`src/rtl/pong_pkg.sv`:
```
// Shared definitions for the pong display path: matrix geometry, the blank
// levels of the LED matrix pins and the scanner state encoding.
package pong_pkg;

  localparam int MATRIX_W = 8;

  // Column mask is active high, row select is active low, so "nothing lit"
  // is all columns off and all rows deselected.
  localparam logic [MATRIX_W-1:0] COL_OFF = 8'h00;
  localparam logic [MATRIX_W-1:0] ROW_OFF = 8'hFF;

  typedef enum logic [1:0] {
    IDLE,
    LOAD,
    SHOW,
    BLANK
  } scan_state_t;

  // Used when sizing the shared dwell/blank counter.
  function automatic int max_int(input int a, input int b);
    return (a > b) ? a : b;
  endfunction

endpackage

```
`src/rtl/led_matrix_scanner_if.sv`:
```
// Bundle between the draw sources and the matrix scanner.
//
// There is no valid/ready handshake on this bundle: en is a level enable and
// the source masks are plain levels. A source is sampled only on the single
// edge where the scanner loads its slot; every other edge ignores the sources.
// The matrix outputs are registered levels, frame_tick is a one-cycle pulse.
interface led_matrix_scanner_if #(
  parameter int NUM_SRC = 3
);
  import pong_pkg::*;

  logic                         en;
  logic [MATRIX_W*NUM_SRC-1:0]  src_sx;
  logic [MATRIX_W*NUM_SRC-1:0]  src_sy;
  logic [MATRIX_W-1:0]          mat_sx;
  logic [MATRIX_W-1:0]          mat_sy;
  logic                         frame_tick;
  scan_state_t                  dbg_state;

  // Draw side: drives enable and sources, observes the matrix.
  modport master (
    output en,
    output src_sx,
    output src_sy,
    input  mat_sx,
    input  mat_sy,
    input  frame_tick,
    input  dbg_state
  );

  // Scanner side.
  modport slave (
    input  en,
    input  src_sx,
    input  src_sy,
    output mat_sx,
    output mat_sy,
    output frame_tick,
    output dbg_state
  );

endinterface

```
`src/rtl/led_matrix_scanner.sv`:
```
// Time-multiplexes NUM_SRC (Sx, Sy) draw sources onto one 8x8 LED matrix.
// Each active source is snapshotted and held for DWELL_CYCLES clocks, then the
// matrix is forced blank for BLANK_CYCLES clocks so no row ghosts into the
// next source. Inactive sources are skipped at a cost of one clock each.
module led_matrix_scanner
  import pong_pkg::*;
#(
  parameter int NUM_SRC      = 3,
  parameter int DWELL_CYCLES = 4,
  parameter int BLANK_CYCLES = 1
) (
  input  logic                 clk,
  input  logic                 rst,
  led_matrix_scanner_if.slave  bus
);

  localparam int SLOT_W = (NUM_SRC > 1) ? $clog2(NUM_SRC) : 1;
  localparam int SLOT_N = 1 << SLOT_W;
  localparam int CNT_W  = $clog2(max_int(DWELL_CYCLES, BLANK_CYCLES) + 1);

  localparam logic [SLOT_W-1:0] SLOT_LAST = SLOT_W'(NUM_SRC - 1);
  localparam logic [CNT_W-1:0]  DWELL_LD  = CNT_W'(DWELL_CYCLES - 1);
  localparam logic [CNT_W-1:0]  BLANK_LD  = (BLANK_CYCLES > 0) ? CNT_W'(BLANK_CYCLES - 1) : '0;

  scan_state_t          state_q, state_d;
  logic [SLOT_W-1:0]    slot_q, slot_d;
  logic [CNT_W-1:0]     cnt_q, cnt_d;
  logic [MATRIX_W-1:0]  mat_sx_q, mat_sx_d;
  logic [MATRIX_W-1:0]  mat_sy_q, mat_sy_d;
  logic                 frame_tick_q, frame_tick_d;

  // Source mux. Slot codes beyond NUM_SRC-1 are unreachable; they are padded
  // with the blank pattern so the mux is total over the slot width.
  logic [MATRIX_W-1:0]  sx_arr [SLOT_N];
  logic [MATRIX_W-1:0]  sy_arr [SLOT_N];
  logic [MATRIX_W-1:0]  cur_sx;
  logic [MATRIX_W-1:0]  cur_sy;
  logic                 cur_active;
  logic                 advance;

  for (genvar g = 0; g < SLOT_N; g++) begin : g_mux
    if (g < NUM_SRC) begin : g_src
      assign sx_arr[g] = bus.src_sx[MATRIX_W*g +: MATRIX_W];
      assign sy_arr[g] = bus.src_sy[MATRIX_W*g +: MATRIX_W];
    end else begin : g_pad
      assign sx_arr[g] = COL_OFF;
      assign sy_arr[g] = ROW_OFF;
    end
  end

  assign cur_sx     = sx_arr[slot_q];
  assign cur_sy     = sy_arr[slot_q];
  assign cur_active = (cur_sx != COL_OFF) && (cur_sy != ROW_OFF);

  // State, slot, counter and the registered matrix pins.
  always_ff @(posedge clk or posedge rst) begin
    if (rst) begin
      state_q      <= IDLE;
      slot_q       <= '0;
      cnt_q        <= '0;
      mat_sx_q     <= COL_OFF;
      mat_sy_q     <= ROW_OFF;
      frame_tick_q <= 1'b0;
    end else begin
      state_q      <= state_d;
      slot_q       <= slot_d;
      cnt_q        <= cnt_d;
      mat_sx_q     <= mat_sx_d;
      mat_sy_q     <= mat_sy_d;
      frame_tick_q <= frame_tick_d;
    end
  end

  // Next state and next outputs; blank is the default so that only the
  // LOAD snapshot and SHOW hold can ever put a source on the pins.
  always_comb begin
    state_d      = state_q;
    slot_d       = slot_q;
    cnt_d        = cnt_q;
    mat_sx_d     = COL_OFF;
    mat_sy_d     = ROW_OFF;
    frame_tick_d = 1'b0;
    advance      = 1'b0;

    if (!bus.en) begin
      // Disable wins over everything and restarts the frame at slot 0.
      state_d = IDLE;
      slot_d  = '0;
      cnt_d   = '0;
    end else begin
      case (state_q)
        IDLE: begin
          state_d = LOAD;
        end
        LOAD: begin
          if (cur_active) begin
            mat_sx_d = cur_sx;
            mat_sy_d = cur_sy;
            cnt_d    = DWELL_LD;
            state_d  = SHOW;
          end else begin
            advance = 1'b1;
          end
        end
        SHOW: begin
          if (cnt_q == '0) begin
            if (BLANK_CYCLES > 0) begin
              cnt_d   = BLANK_LD;
              state_d = BLANK;
            end else begin
              advance = 1'b1;
              state_d = LOAD;
            end
          end else begin
            // Hold the snapshot; live source changes are ignored here.
            cnt_d    = cnt_q - 1'b1;
            mat_sx_d = mat_sx_q;
            mat_sy_d = mat_sy_q;
          end
        end
        BLANK: begin
          if (cnt_q == '0) begin
            advance = 1'b1;
            state_d = LOAD;
          end else begin
            cnt_d = cnt_q - 1'b1;
          end
        end
        default: begin
          state_d = IDLE;
        end
      endcase

      if (advance) begin
        frame_tick_d = (slot_q == SLOT_LAST);
        slot_d       = (slot_q == SLOT_LAST) ? '0 : slot_q + 1'b1;
      end
    end
  end

  assign bus.mat_sx     = mat_sx_q;
  assign bus.mat_sy     = mat_sy_q;
  assign bus.frame_tick = frame_tick_q;
  assign bus.dbg_state  = state_q;

endmodule

```
`src/flat_wrapper.sv`:
```
// flat-port wrapper written by rule: the top's interface ports become plain ports
module led_matrix_scanner_flat import pong_pkg::*;
#(
  parameter int NUM_SRC      = 3,
  parameter int DWELL_CYCLES = 4,
  parameter int BLANK_CYCLES = 1
)
  (clk, rst, bus_en, bus_src_sx, bus_src_sy, bus_mat_sx, bus_mat_sy, bus_frame_tick, bus_dbg_state);
  led_matrix_scanner_if #(.NUM_SRC(NUM_SRC)) bus_i ();
  input  logic clk;
  input  logic rst;
  input wire logic [$bits(bus_i.en)-1:0] bus_en;
  input wire logic [$bits(bus_i.src_sx)-1:0] bus_src_sx;
  input wire logic [$bits(bus_i.src_sy)-1:0] bus_src_sy;
  output wire logic [$bits(bus_i.mat_sx)-1:0] bus_mat_sx;
  output wire logic [$bits(bus_i.mat_sy)-1:0] bus_mat_sy;
  output wire logic [$bits(bus_i.frame_tick)-1:0] bus_frame_tick;
  output wire logic [$bits(bus_i.dbg_state)-1:0] bus_dbg_state;
  assign bus_i.en = bus_en;
  assign bus_i.src_sx = bus_src_sx;
  assign bus_i.src_sy = bus_src_sy;
  assign bus_mat_sx = bus_i.mat_sx;
  assign bus_mat_sy = bus_i.mat_sy;
  assign bus_frame_tick = bus_i.frame_tick;
  assign bus_dbg_state = bus_i.dbg_state;
  led_matrix_scanner #(.NUM_SRC(NUM_SRC), .DWELL_CYCLES(DWELL_CYCLES), .BLANK_CYCLES(BLANK_CYCLES)) u_core (.clk(clk), .rst(rst), .bus(bus_i));
endmodule
```
`config.mk`:
```
export PLATFORM = asap7
export DESIGN_NAME = led_matrix_scanner_flat
export DESIGN_NICKNAME = d
export VERILOG_FILES = /design/src/rtl/pong_pkg.sv /design/src/rtl/led_matrix_scanner_if.sv /design/src/rtl/led_matrix_scanner.sv /design/src/flat_wrapper.sv
export SDC_FILE = /design/constraint.sdc
export NUM_CORES = 1
export LEC_CHECK = 0
export ABC_AREA = 1
export ABC_CLOCK_PERIOD_IN_PS = 650
export CAP_MARGIN = 20
export CORE_UTILIZATION = 44
export CORNER = BC
export DETAILED_ROUTE_END_ITERATION = 8
export DONT_BUFFER_PORTS = 1
export SLEW_MARGIN = 20
export SYNTH_ARGS = -nofsm -noshare
export SYNTH_HDL_FRONTEND = slang
export SYNTH_SLANG_ARGS = --single-unit
```
`constraint.sdc`:
```
# times in ps, capacitances in fF
create_clock -name clk -period 650 [get_ports clk]
set_clock_uncertainty 5 [all_clocks]
set_input_delay 97.5 -clock clk [delete_from_list [all_inputs] [get_ports clk]]
set_output_delay 97.5 -clock clk [all_outputs]
set_load 2 [all_outputs]
```
==> implementation parameters, run 1 <==
Parameter                              Value

Status
  Run status ... finished, final reports clean

Route
  ANT nets after route ... 0
  Overall routed net length ... 634 um
  WL/cell ... 1.838 um
  DRC errors left ... 0
  DR WL M3 ... 264 um
  Wire length on M4 ... 66 um
  Total iterations of the first detailed-routing run ... 2
  Number of vias per cell ... 6.438
  Vias after detailed routing ... 2221
  Initial DRC count ... 12
  Wire length on M2 ... 249 um

Global route
  Maximum number of pins on one net before global-route repair ... 28
  Aggregate global-route resource usage ... 6.939%
  Global-route wire length before repair ... 993 um
  Global route total overflow ... 0
  Vias in the first global route ... 2004

Clocking
  Clock root buffer ... BUFx2_ASAP7_75t_R
  Number of H-tree levels ... 1
  Number of buffers created by CTS ... 3
  Worst-skew pair later-pin latency ... 37 ps
  Number of cells upsized or downsized after cts ... 0
  Clock tree from TritonCTS ... done
  Cts hold-fix bufs ... 0
  TritonCTS sink count ... 24
  Post-CTS Setup Inserts ... 0
  Maximum clock path buffer count ... 2
  Clock transition at path regs ... 31 ps

Pwr
  Cell Pwr Density ... 7386 nW/um2
  Switching portion of total power ... 51.92%
  Leakage Power ... 16.87 nW
  Combinational power share ... 57.6%
  Internal cell power ... 0.1215 mW
  Switching power total ... 0.1312 mW
  Part of the total power dissipated in sequential elements ... 32.5%
  Clock network fraction of total power ... 9.9%
  Worst IR Drop VDD ... 1.672 mV

Logic synthesis
  Synth Flop Type ... DFFASRHQNx1_ASAP7_75t_R
  Mapped Cells ... 266
  Synthesized area ... 32.60 um2
  Count of unique library cells instantiated by Yosys ... 28
  Per-instance average area after synthesis ... 0.1226 um2
  Post-synthesis sequential area ratio ... 27.91%
  Synth async-reset ratio ... 100.0%
  Synth Register Bits ... 24
  Warnings, synthesis ... 1

Place
  Detailed-placement wirelength estimate ... 525.4 um
  Port buffer count ... 0
  Post-placement cell area ... 33.93 um2
  RD Place Congestion ... 0.5727
  Dpl ws ... 307.0 ps
  Dpl cells ... 341

Worst setup path
  Ordered list of cells on the worst path ... INVx11 -> NAND2x2 -> NOR2x1 -> AOI21x1 -> NAND2x1 -> NOR2x1 -> NAND2x1 -> NAND2x2 -> NAND2x2 -> AO21x1 -> NAND2x1
  Slowest-stage cell, CP ... DFFASRHQNx1_ASAP7_75t_R
  CP endpoint kind ... flip-flop
  Crit path arrival time ... 366 ps
  Type of the worst setup path ... reg2reg
  Worst setup path startpoint ... u_core.slot_q[1]
  Worst-case register-to-register setup slack ... 304 ps
  Largest stage delay on the critical path ... 134 ps
  Worst-path maximum fanout ... 19
  Destination of the worst register-to-register timing path ... u_core.cnt_q[2]
  R2R Path Start ... u_core.slot_q[1]
  Register-to-Register Path Depth ... 11
  Endpoint of the most critical setup path ... u_core.cnt_q[2]
  Kind of start point of the critical path ... flip-flop
  Required time at the worst-slack endpoint ... 670 ps

Flow run
  MaxCap Viol Count ... 0

Timing
  Fin crit period ... 346.0 ps
  Worst-case setup margin in the final layout ... 304.0 ps
  Transition at the pin with the smallest max-transition slack ... 212.5 ps
  RSZ-0062 raised after global routing ... no
  Post-route clock period utilization ... 53.23%
  Number of setup violations in the final report ... 0
  Worst-case headroom to the max-slew limit ... 33.60%
  Max Fclk ... 2890 MHz
  Final Slew Violations ... 0
  Setup TNS ... 0 ps
  Hold Fails Final Rpt ... 0

Floorplanning
  X dimension of the die ... 10.61 um
  Row count ... 31
  Total die area ... 112.5 um2
  Initial core utilization ... 45.65%
  Core footprint ... 71.41 um2
  Number of ports placed on the die boundary ... 70
  Floorplan die height ... 10.61 um

Cells and area
  Synth-to-Final Area Change ... 4.964%
  Final instance area ... 34.22 um2
  Layout cell share with drive strength beyond 1 ... 8.127%
  Number of diodes ... 0
  NumNets Final ... 335
  Final std cells w/o fill ... 345
  Filler cell count in the final layout ... 423
  Final standard cell utilization of the core ... 47.92%

Hold path
  Worst min-delay path class ... reg2reg
  Min-delay src ... u_core.bus.mat_sy[0]
[final cells by class]
class / count / area [um2] / area share (%)
tap: 62 / 1.808 / 5.283
clock inverter: 1 / 0.07290 / 0.2130
sequential: 24 / 9.098 / 26.59
clock buffer: 3 / 0.2187 / 0.6391
inverter: 45 / 2.172 / 6.349
multi-input combinational: 186 / 19.80 / 57.86
tie: 24 / 1.050 / 3.068
[layer usage]
metal	part of all wire [%]	up-vias	GRT usage (%)
M7	0	-	0
M6	0	0	0
M1	-	853	-
M5	8.4	0	3.435
M2	39	1160	16.72
M4	10	52	1.996
M3	42	156	12.11
[power by group through the flow]
stage / Combinational, mW / Sequential (mW) / Clock, mW
after floorplan: 0.149 / 0.0744 / 0
after global placement: 0.146 / 0.0838 / 0
after detailed placement: 0.146 / 0.0839 / 0
after CTS: 0.146 / 0.0823 / 0.0259
after global routing: 0.153 / 0.0834 / 0.0270
final: 0.146 / 0.0822 / 0.0251
[state kept, by name, indices dropped and copies added (netlist names)]
name,count
u_core.slot_q,2
u_core.bus.frame_tick,1
u_core.bus.dbg_state,2
u_core.bus.mat_sx,8
u_core.cnt_q,3
u_core.bus.mat_sy,8
[synthesized netlist by cell type (3+ instances only)]
| master | count | share of area [%] |
|---|---|---|
| NOR3x1_ASAP7_75t_R | 8 | 3.9 |
| INVx1_ASAP7_75t_R | 43 | 5.8 |
| NOR2x1_ASAP7_75t_R | 52 | 14 |
| AND3x1_ASAP7_75t_R | 5 | 1.3 |
| BUFx12f_ASAP7_75t_R | 3 | 2.4 |
| AO22x1_ASAP7_75t_R | 6 | 2.4 |
| BUFx3_ASAP7_75t_R | 3 | 0.81 |
| AOI22x1_ASAP7_75t_R | 8 | 3.6 |
| AND2x2_ASAP7_75t_R | 4 | 1.1 |
| OAI21x1_ASAP7_75t_R | 11 | 3.9 |
| NAND2x1_ASAP7_75t_R | 43 | 12 |
| AOI21x1_ASAP7_75t_R | 22 | 7.9 |
| NAND2x2_ASAP7_75t_R | 4 | 1.8 |
| OAI22x1_ASAP7_75t_R | 6 | 2.7 |
| NOR2x2_ASAP7_75t_R | 3 | 1.3 |
| AO21x1_ASAP7_75t_R | 6 | 1.6 |
| DFFASRHQNx1_ASAP7_75t_R | 24 | 28 |
[how the worst min path moves through the flow]
stage / to / slack [ps] / cells after the start
4_1_cts: u_core.bus.mat_sy[7] / 35 / 1
6_report: u_core.bus.mat_sy[0] / 35 / 1
3_3_place_gp: u_core.bus.mat_sy[0] / 35 / 1
2_1_floorplan: u_core.bus.mat_sy[1] / 33 / 1
5_1_grt: u_core.bus.mat_sy[7] / 36 / 1
3_5_place_dp: u_core.bus.mat_sy[7] / 35 / 1
[cell usage in the layout, fill, tap and decap left out, types with 2 or more instances in the layout]
| master | synthesis | layout |
|---|---|---|
| OAI22x1_ASAP7_75t_R | 6 | 6 |
| INVx1_ASAP7_75t_R | 43 | 43 |
| AO21x1_ASAP7_75t_R | 6 | 6 |
| TIEHIx1_ASAP7_75t_R | 1 | 24 |
| DFFASRHQNx1_ASAP7_75t_R | 24 | 24 |
| OAI21x1_ASAP7_75t_R | 11 | 11 |
| AOI21x1_ASAP7_75t_R | 22 | 22 |
| NOR2x1_ASAP7_75t_R | 52 | 52 |
| BUFx2_ASAP7_75t_R | 2 | 3 |
| AO22x1_ASAP7_75t_R | 6 | 6 |
| AND3x1_ASAP7_75t_R | 5 | 5 |
| NAND3x1_ASAP7_75t_R | 2 | 2 |
| AO22x2_ASAP7_75t_R | 2 | 2 |
| NOR3x1_ASAP7_75t_R | 8 | 8 |
| NAND2x2_ASAP7_75t_R | 4 | 4 |
| NAND2x1_ASAP7_75t_R | 43 | 43 |
| AND2x2_ASAP7_75t_R | 4 | 4 |
| NOR2x2_ASAP7_75t_R | 3 | 3 |
| AOI22x1_ASAP7_75t_R | 8 | 8 |
[cell families (layout without fill, tap and decap cells)]
| kind of cell | count (synthesis) | in the layout | synth area share, % |
|---|---|---|---|
| AO/OA/AOI/OAI | 63 | 63 | 23.66 |
| other | 1 | 24 | 0.1342 |
| buffers and inverters | 55 | 49 | 11.23 |
| XOR/XNOR | 1 | 1 | 0.4919 |
| flip-flops | 24 | 24 | 27.91 |
| AND/OR/NAND/NOR | 122 | 122 | 36.58 |
[critical path, delay by kind of cell (launching register included)]
| family | cells | cell delay (ps) |
|---|---|---|
| AND/OR/NAND/NOR | 8 | 135 |
| flip-flops | 1 | 134 |
| AO/OA/AOI/OAI | 2 | 35 |
| buffers and inverters | 1 | 20 |
[stage by stage]
stage	power [mW]	hold WS [ps]
after floorplan	0.2229	33.30
after global placement	0.2295	34.73
after detailed placement	0.2297	35.06
after CTS	0.2546	34.57
after global routing	0.2637	35.75
final	0.2528	34.86
Note: power is estimated with default switching activity, not from simulation.
==> run 2: changes to the inputs <==
Settings changed: ABC_CLOCK_PERIOD_IN_PS 650 to 300.
Clock period 650 ps to 300 ps, I/O delays scaled along.
==> implementation parameters, run 2 (synthesis results as in run 1) <==
Parameter                              Value

Clocking
  Cts hold-fix bufs ... 0
  Clock root buffer ... BUFx2_ASAP7_75t_R
  TritonCTS sink count ... 24
  Number of H-tree levels ... 1
  Maximum clock path buffer count ... 2
  Clock tree from TritonCTS ... done
  Post-CTS Setup Inserts ... 0
  Clock transition at path regs ... 30 ps
  Number of cells upsized or downsized after cts ... 0
  Number of buffers created by CTS ... 3
  Worst-skew pair later-pin latency ... 36 ps

Worst setup path
  Crit path arrival time ... 284 ps
  CP endpoint kind ... flip-flop
  Required time at the worst-slack endpoint ... 319 ps
  Kind of start point of the critical path ... flip-flop
  Worst-path maximum fanout ... 16
  Type of the worst setup path ... reg2reg

Timing
  Hold Fails Final Rpt ... 0
  Number of setup violations in the final report ... 0
  Max Fclk ... 3768 MHz
  Worst-case headroom to the max-slew limit ... 46.56%
  RSZ-0062 raised after global routing ... no
  Transition at the pin with the smallest max-transition slack ... 171.0 ps
  Fin crit period ... 265.4 ps
  Post-route clock period utilization ... 88.46%
  Worst hold margin ... 5.380 ps
  Setup TNS ... 0 ps
  Final Slew Violations ... 0

Route
  Overall routed net length ... 631 um
  ANT nets after route ... 0
  Vias after detailed routing ... 2198
  Total iterations of the first detailed-routing run ... 2
  Initial DRC count ... 71
  Number of vias per cell ... 6.280
  WL/cell ... 1.803 um
  DRC errors left ... 0

Floorplanning
  Initial core utilization ... 45.65%
  Row count ... 31
  X dimension of the die ... 10.61 um
  Floorplan die height ... 10.61 um
  Total die area ... 112.5 um2
  Core footprint ... 71.41 um2
  Number of ports placed on the die boundary ... 70

Pwr
  Cell Pwr Density ... 15990 nW/um2
  Leakage Power ... 17.66 nW
  Worst IR Drop VDD ... 3.288 mV

Place
  RD Place Congestion ... 0.5677
  Detailed-placement wirelength estimate ... 521.3 um
  Post-placement cell area ... 34.37 um2
  Port buffer count ... 0

Cells and area
  Most used cells in the layout excluding fill and tap cells ... NOR2x1_ASAP7_75t_R (52), INVx1_ASAP7_75t_R (43), NAND2x1_ASAP7_75t_R (43)
  Synth-to-Final Area Change ... 6.619%
  Layout cell share with drive strength beyond 1 ... 9.722%
  Commonest non-fill, non-tap cell in the layout ... NOR2x1_ASAP7_75t_R
  Number of diodes ... 0
  Final standard cell utilization of the core ... 48.67%
  Final instance area ... 34.76 um2
  NumNets Final ... 340

Global route
  Aggregate global-route resource usage ... 6.970%
  Global-route wire length before repair ... 1000 um
  Vias in the first global route ... 2056
  Maximum number of pins on one net before global-route repair ... 28
  Global route total overflow ... 0

Flow run
  MaxCap Viol Count ... 0

Status
  Run status ... finished, final reports clean

Hold path
  Worst min-delay path class ... in2reg
[run 2: cell types whose count changed in the layout (fill, tap and decap cells not counted), sizes merged]
cell  previous run  this run
BUF              3         9
INV             46        45
[run 2: layout make-up]
cell class	count	area, um2
inverters	45	2.172
repair buffers	5	0.4374
multi-input cells	186	19.80
clock buffers	4	0.3937
fillers	414	36.65
tie cells	24	1.050
flip-flops and latches	24	9.098
well taps	62	1.808
[run 2: metal layers]
| metal | part of all wire [%] | wire [um] | track usage (%) | vias up |
|---|---|---|---|---|
| M4 | 8.7 | 55 | 1.996 | 49 |
| M5 | 7.1 | 45 | 3.171 | 0 |
| M3 | 42 | 265 | 11.72 | 124 |
| M2 | 42 | 263 | 17.57 | 1162 |
| M7 | 0 | 0 | 0 | - |
| M1 | - | - | - | 863 |
| M6 | 0 | 0 | 0 | 0 |
[run 2: worst max-delay path, cell delays in order, from the launching register on]
cell,delay (ps)
DFFASRHQNx1_ASAP7_75t_R,70
INVx11_ASAP7_75t_R,17
NAND2x2_ASAP7_75t_R,29
NOR2x1_ASAP7_75t_R,15
NOR2x1_ASAP7_75t_R,17
NAND2x1_ASAP7_75t_R,14
NOR2x1_ASAP7_75t_R,12
NAND2x2_ASAP7_75t_R,13
AND3x4_ASAP7_75t_R,33
AO22x1_ASAP7_75t_R,20
[run 2: per-stage QoR]
stage | power (mW) | std cells | worst slack, ps
finish | 0.5558 | 350 | 34.62
global route | 0.5822 | 350 | 26.48
CTS | 0.5611 | 350 | 35.28
detailed placement | 0.4960 | 346 | 40.75
global placement | 0.4962 | 346 | 43.24
floorplan | 0.4830 | 289 | 61.45
[run 2: where the power goes]
part	switching (mW)	internal (mW)	leakage (nW)
combinational	0.219	0.108	14.7
clock	0.0361	0.0287	0.283
sequential	0.0266	0.137	2.71
[run 2: final timing paths]
path | from | endpoint | slack (ps) | cells after the start
setup reg to reg | u_core.slot_q[1] | u_core.bus.mat_sx[4] | 35 | 9
max in group asynchronous | rst | u_core.bus.mat_sy[0] | 203 | 1
setup / recovery | u_core.slot_q[1] | u_core.bus.mat_sx[4] | 35 | 9
min in group asynchronous | rst | u_core.slot_q[1] | 30 | 1
hold reg to reg | u_core.bus.mat_sy[5] | u_core.bus.mat_sy[5] | 35 | 1
hold / removal | bus_en | u_core.slot_q[0] | 5 | 2
==> run 3: changes to the inputs <==
Settings changed: ABC_AREA 1 to default.
==> implementation parameters, run 3 <==
Parameter                              Value

Status
  Run status ... finished, final reports clean

Global route
  Global-route wire length before repair ... 850 um
  Vias in the first global route ... 1782
  M3 global-route usage ... 13.58%
  Global route total overflow ... 0
  GRT Max-Usage Layer ... M2
  Aggregate global-route resource usage ... 7.372%
  M2 routing resource usage after global routing ... 15.62%
  M4 demand-to-capacity share in global routing ... 4.106%
  Maximum number of pins on one net before global-route repair ... 29

Route
  Wire length on M2 ... 196 um
  Initial DRC count ... 24
  DR WL M3 ... 233 um
  DRC errors left ... 0
  Overall routed net length ... 536 um
  WL/cell ... 2.062 um
  Number of vias per cell ... 7.208
  Total iterations of the first detailed-routing run ... 3
  Wire length on M4 ... 73 um
  Vias after detailed routing ... 1874
  ANT nets after route ... 0

Timing
  Hold Fails Final Rpt ... 0
  Worst-case headroom to the max-slew limit ... 48.70%
  Worst-case setup margin in the final layout ... 20.47 ps
  Post-route clock period utilization ... 93.18%
  Final Slew Violations ... 0
  Fin crit period ... 279.5 ps
  RSZ-0062 raised after global routing ... no
  Number of setup violations in the final report ... 0
  Setup TNS ... 0 ps
  Transition at the pin with the smallest max-transition slack ... 164.2 ps
  Max Fclk ... 3577 MHz

Cells and area
  Layout cell share with drive strength beyond 1 ... 18.93%
  Final std cells w/o fill ... 260
  Synth-to-Final Area Change ... 6.672%
  Filler cell count in the final layout ... 309
  NumNets Final ... 259
  Final standard cell utilization of the core ... 49.50%
  Commonest non-fill, non-tap cell in the layout ... INVx1_ASAP7_75t_R
  Number of diodes ... 0
  Most used cells in the layout excluding fill and tap cells ... INVx1_ASAP7_75t_R (29), DFFASRHQNx1_ASAP7_75t_R (24), TIEHIx1_ASAP7_75t_R (24)

Logic synthesis
  Synth Flop Type ... DFFASRHQNx1_ASAP7_75t_R
  Per-instance average area after synthesis ... 0.1332 um2
  Post-synthesis sequential area ratio ... 35.58%
  Adder-Cell Fraction of Synth Area ... 0%
  Dominant cell type by area after synthesis ... DFFASRHQNx1_ASAP7_75t_R
  Fraction of post-synthesis cell area in the top cell type by area ... 35.58%
  Mapped Cells ... 192
  Cell types occupying the most area after synthesis ... DFFASRHQNx1_ASAP7_75t_R (36%), AOI22x1_ASAP7_75t_R (9.1%), AND2x2_ASAP7_75t_R (6.2%), AO211x2_ASAP7_75t_R (5.5%), INVx1_ASAP7_75t_R (5.0%)
  Cell with the most instances after synthesis ... INVx1_ASAP7_75t_R
  Synth async-reset ratio ... 100.0%
  Dominant combinational cell family by area after synthesis ... compound AO/OA/AOI/OAI gates
  Synthesized-area fraction occupied by ao, oa, aoi and oai cells ... 32.33%
  Area share of and/or/nand/nor cells after synthesis ... 21.49%
  Area share of xor/xnor cells in the synthesized design ... 0%
  List of most frequent post-synthesis cells ... INVx1_ASAP7_75t_R (29), DFFASRHQNx1_ASAP7_75t_R (24), AND2x2_ASAP7_75t_R (18)
  Count of unique library cells instantiated by Yosys ... 26
  Synth Register Bits ... 24
  Warnings, synthesis ... 1
  Synthesized area ... 25.57 um2

Clocking
  Number of cells upsized or downsized after cts ... 0
  TritonCTS sink count ... 24
  Clock tree from TritonCTS ... done
  Number of buffers created by CTS ... 3
  Number of H-tree levels ... 1
  Clock transition at path regs ... 27 ps
  Maximum clock path buffer count ... 2
  Cts hold-fix bufs ... 0
  Clock root buffer ... BUFx2_ASAP7_75t_R
  Worst-skew pair later-pin latency ... 35 ps
  Post-CTS Setup Inserts ... 0

Place
  Detailed-placement wirelength estimate ... 441.2 um
  Port buffer count ... 0
  Dpl ws ... 25.11 ps
  Dpl cells ... 257
  RD Place Congestion ... 0.5472

Hold path
  Worst min-delay path class ... in2reg
  Destination of the worst hold path ... u_core.bus.frame_tick
  Min-delay src ... bus_en
  Worst hold path cell count ... 1

Floorplanning
  Total die area ... 92.60 um2
  Initial core utilization ... 46.40%
  Core footprint ... 55.11 um2
  Row count ... 27
  Number of ports placed on the die boundary ... 70
  X dimension of the die ... 9.623 um
  Floorplan die height ... 9.623 um

Flow run
  MaxCap Viol Count ... 0

Worst setup path
  Register-to-Register Path Depth ... 7
  R2R Path Start ... u_core.slot_q[0]
  Worst-case register-to-register setup slack ... 20 ps
  Slowest-stage cell, CP ... DFFASRHQNx1_ASAP7_75t_R
  Required time at the worst-slack endpoint ... 320 ps
  Kind of start point of the critical path ... flip-flop
  CP endpoint kind ... flip-flop
  Destination of the worst register-to-register timing path ... u_core.bus.mat_sx[0]
  Largest stage delay on the critical path ... 56 ps
  Crit path arrival time ... 299 ps
  Ordered list of cells on the worst path ... BUFx3 -> AND2x2 -> AOI22x1 -> AND4x1 -> AOI21x1 -> AND3x2 -> AO32x1
  Worst-path maximum fanout ... 21
  Type of the worst setup path ... reg2reg

Pwr
  Cell Pwr Density ... 13620 nW/um2
  Worst IR Drop VDD ... 2.652 mV
  Final total power ... 0.3716 mW
  Leakage Power ... 12.95 nW
[run 3: cell types whose count changed after synthesis, sizes merged, moves of 12 or more]
cell,previous run,this run
AND2,4,18
AND4,0,12
AOI21,22,4
INV,45,31
NAND2,47,10
NOR2,55,0
[run 3: kinds of logic after synthesis]
kind of cell,Yosys count
other,1
AO/OA/AOI/OAI,63
AND/OR/NAND/NOR,59
buffers and inverters,45
flip-flops,24
[run 3: worst max path at each step]
stage                           startpoint              endpoint  slack (ps)  cells past startpoint
final                     u_core.slot_q[0]  u_core.bus.mat_sx[0]          20                      7
after global routing      u_core.slot_q[0]  u_core.bus.mat_sx[0]           9                      7
after CTS                 u_core.slot_q[0]  u_core.bus.mat_sx[0]          23                      7
after detailed placement  u_core.slot_q[0]  u_core.bus.mat_sx[0]          25                      7
after global placement    u_core.slot_q[0]  u_core.bus.mat_sx[3]          30                      7
after floorplan           u_core.slot_q[0]  u_core.bus.mat_sx[7]          53                     10
[run 3: metrics by stage]
| stage | hold WS, ps | area (um2) |
|---|---|---|
| 3_3_place_gp | 35.76 | 27.06 |
| 3_5_place_dp | 35.74 | 27.06 |
| 2_1_floorplan | 34.11 | 26.58 |
| 6_report | 5.537 | 27.28 |
| 5_1_grt | 1.122 | 27.28 |
| 4_1_cts | 1.099 | 27.28 |
[run 3: routing by layer]
layer / up-vias / share of wire, %
M6: 0 / 0
M2: 997 / 37
M3: 145 / 43
M1: 701 / -
M7: - / 0
M4: 31 / 14
M5: 0 / 6.3
[run 3: power breakdown]
part,internal (mW),switching [mW]
Sequential,0.109,0.0136
Combinational,0.0916,0.110
Clock,0.0138,0.0334
[run 3: worst max-delay path, delay by kind of cell, from the launching register on]
kind	cells	cell delay, ps
simple gates	3	115
compound gates	3	58
buf+inv	1	29
flops	1	56
[run 3: area by class of cell]
type	instances	area (um2)	share of cell area, %
timing repair buffer	2	0.1750	0.6414
tie	24	1.050	3.848
sequential	24	9.098	33.35
tap	54	1.575	5.772
multi-input combinational	122	13.76	50.45
inverter	31	1.400	5.131
clock buffer	3	0.2187	0.8017
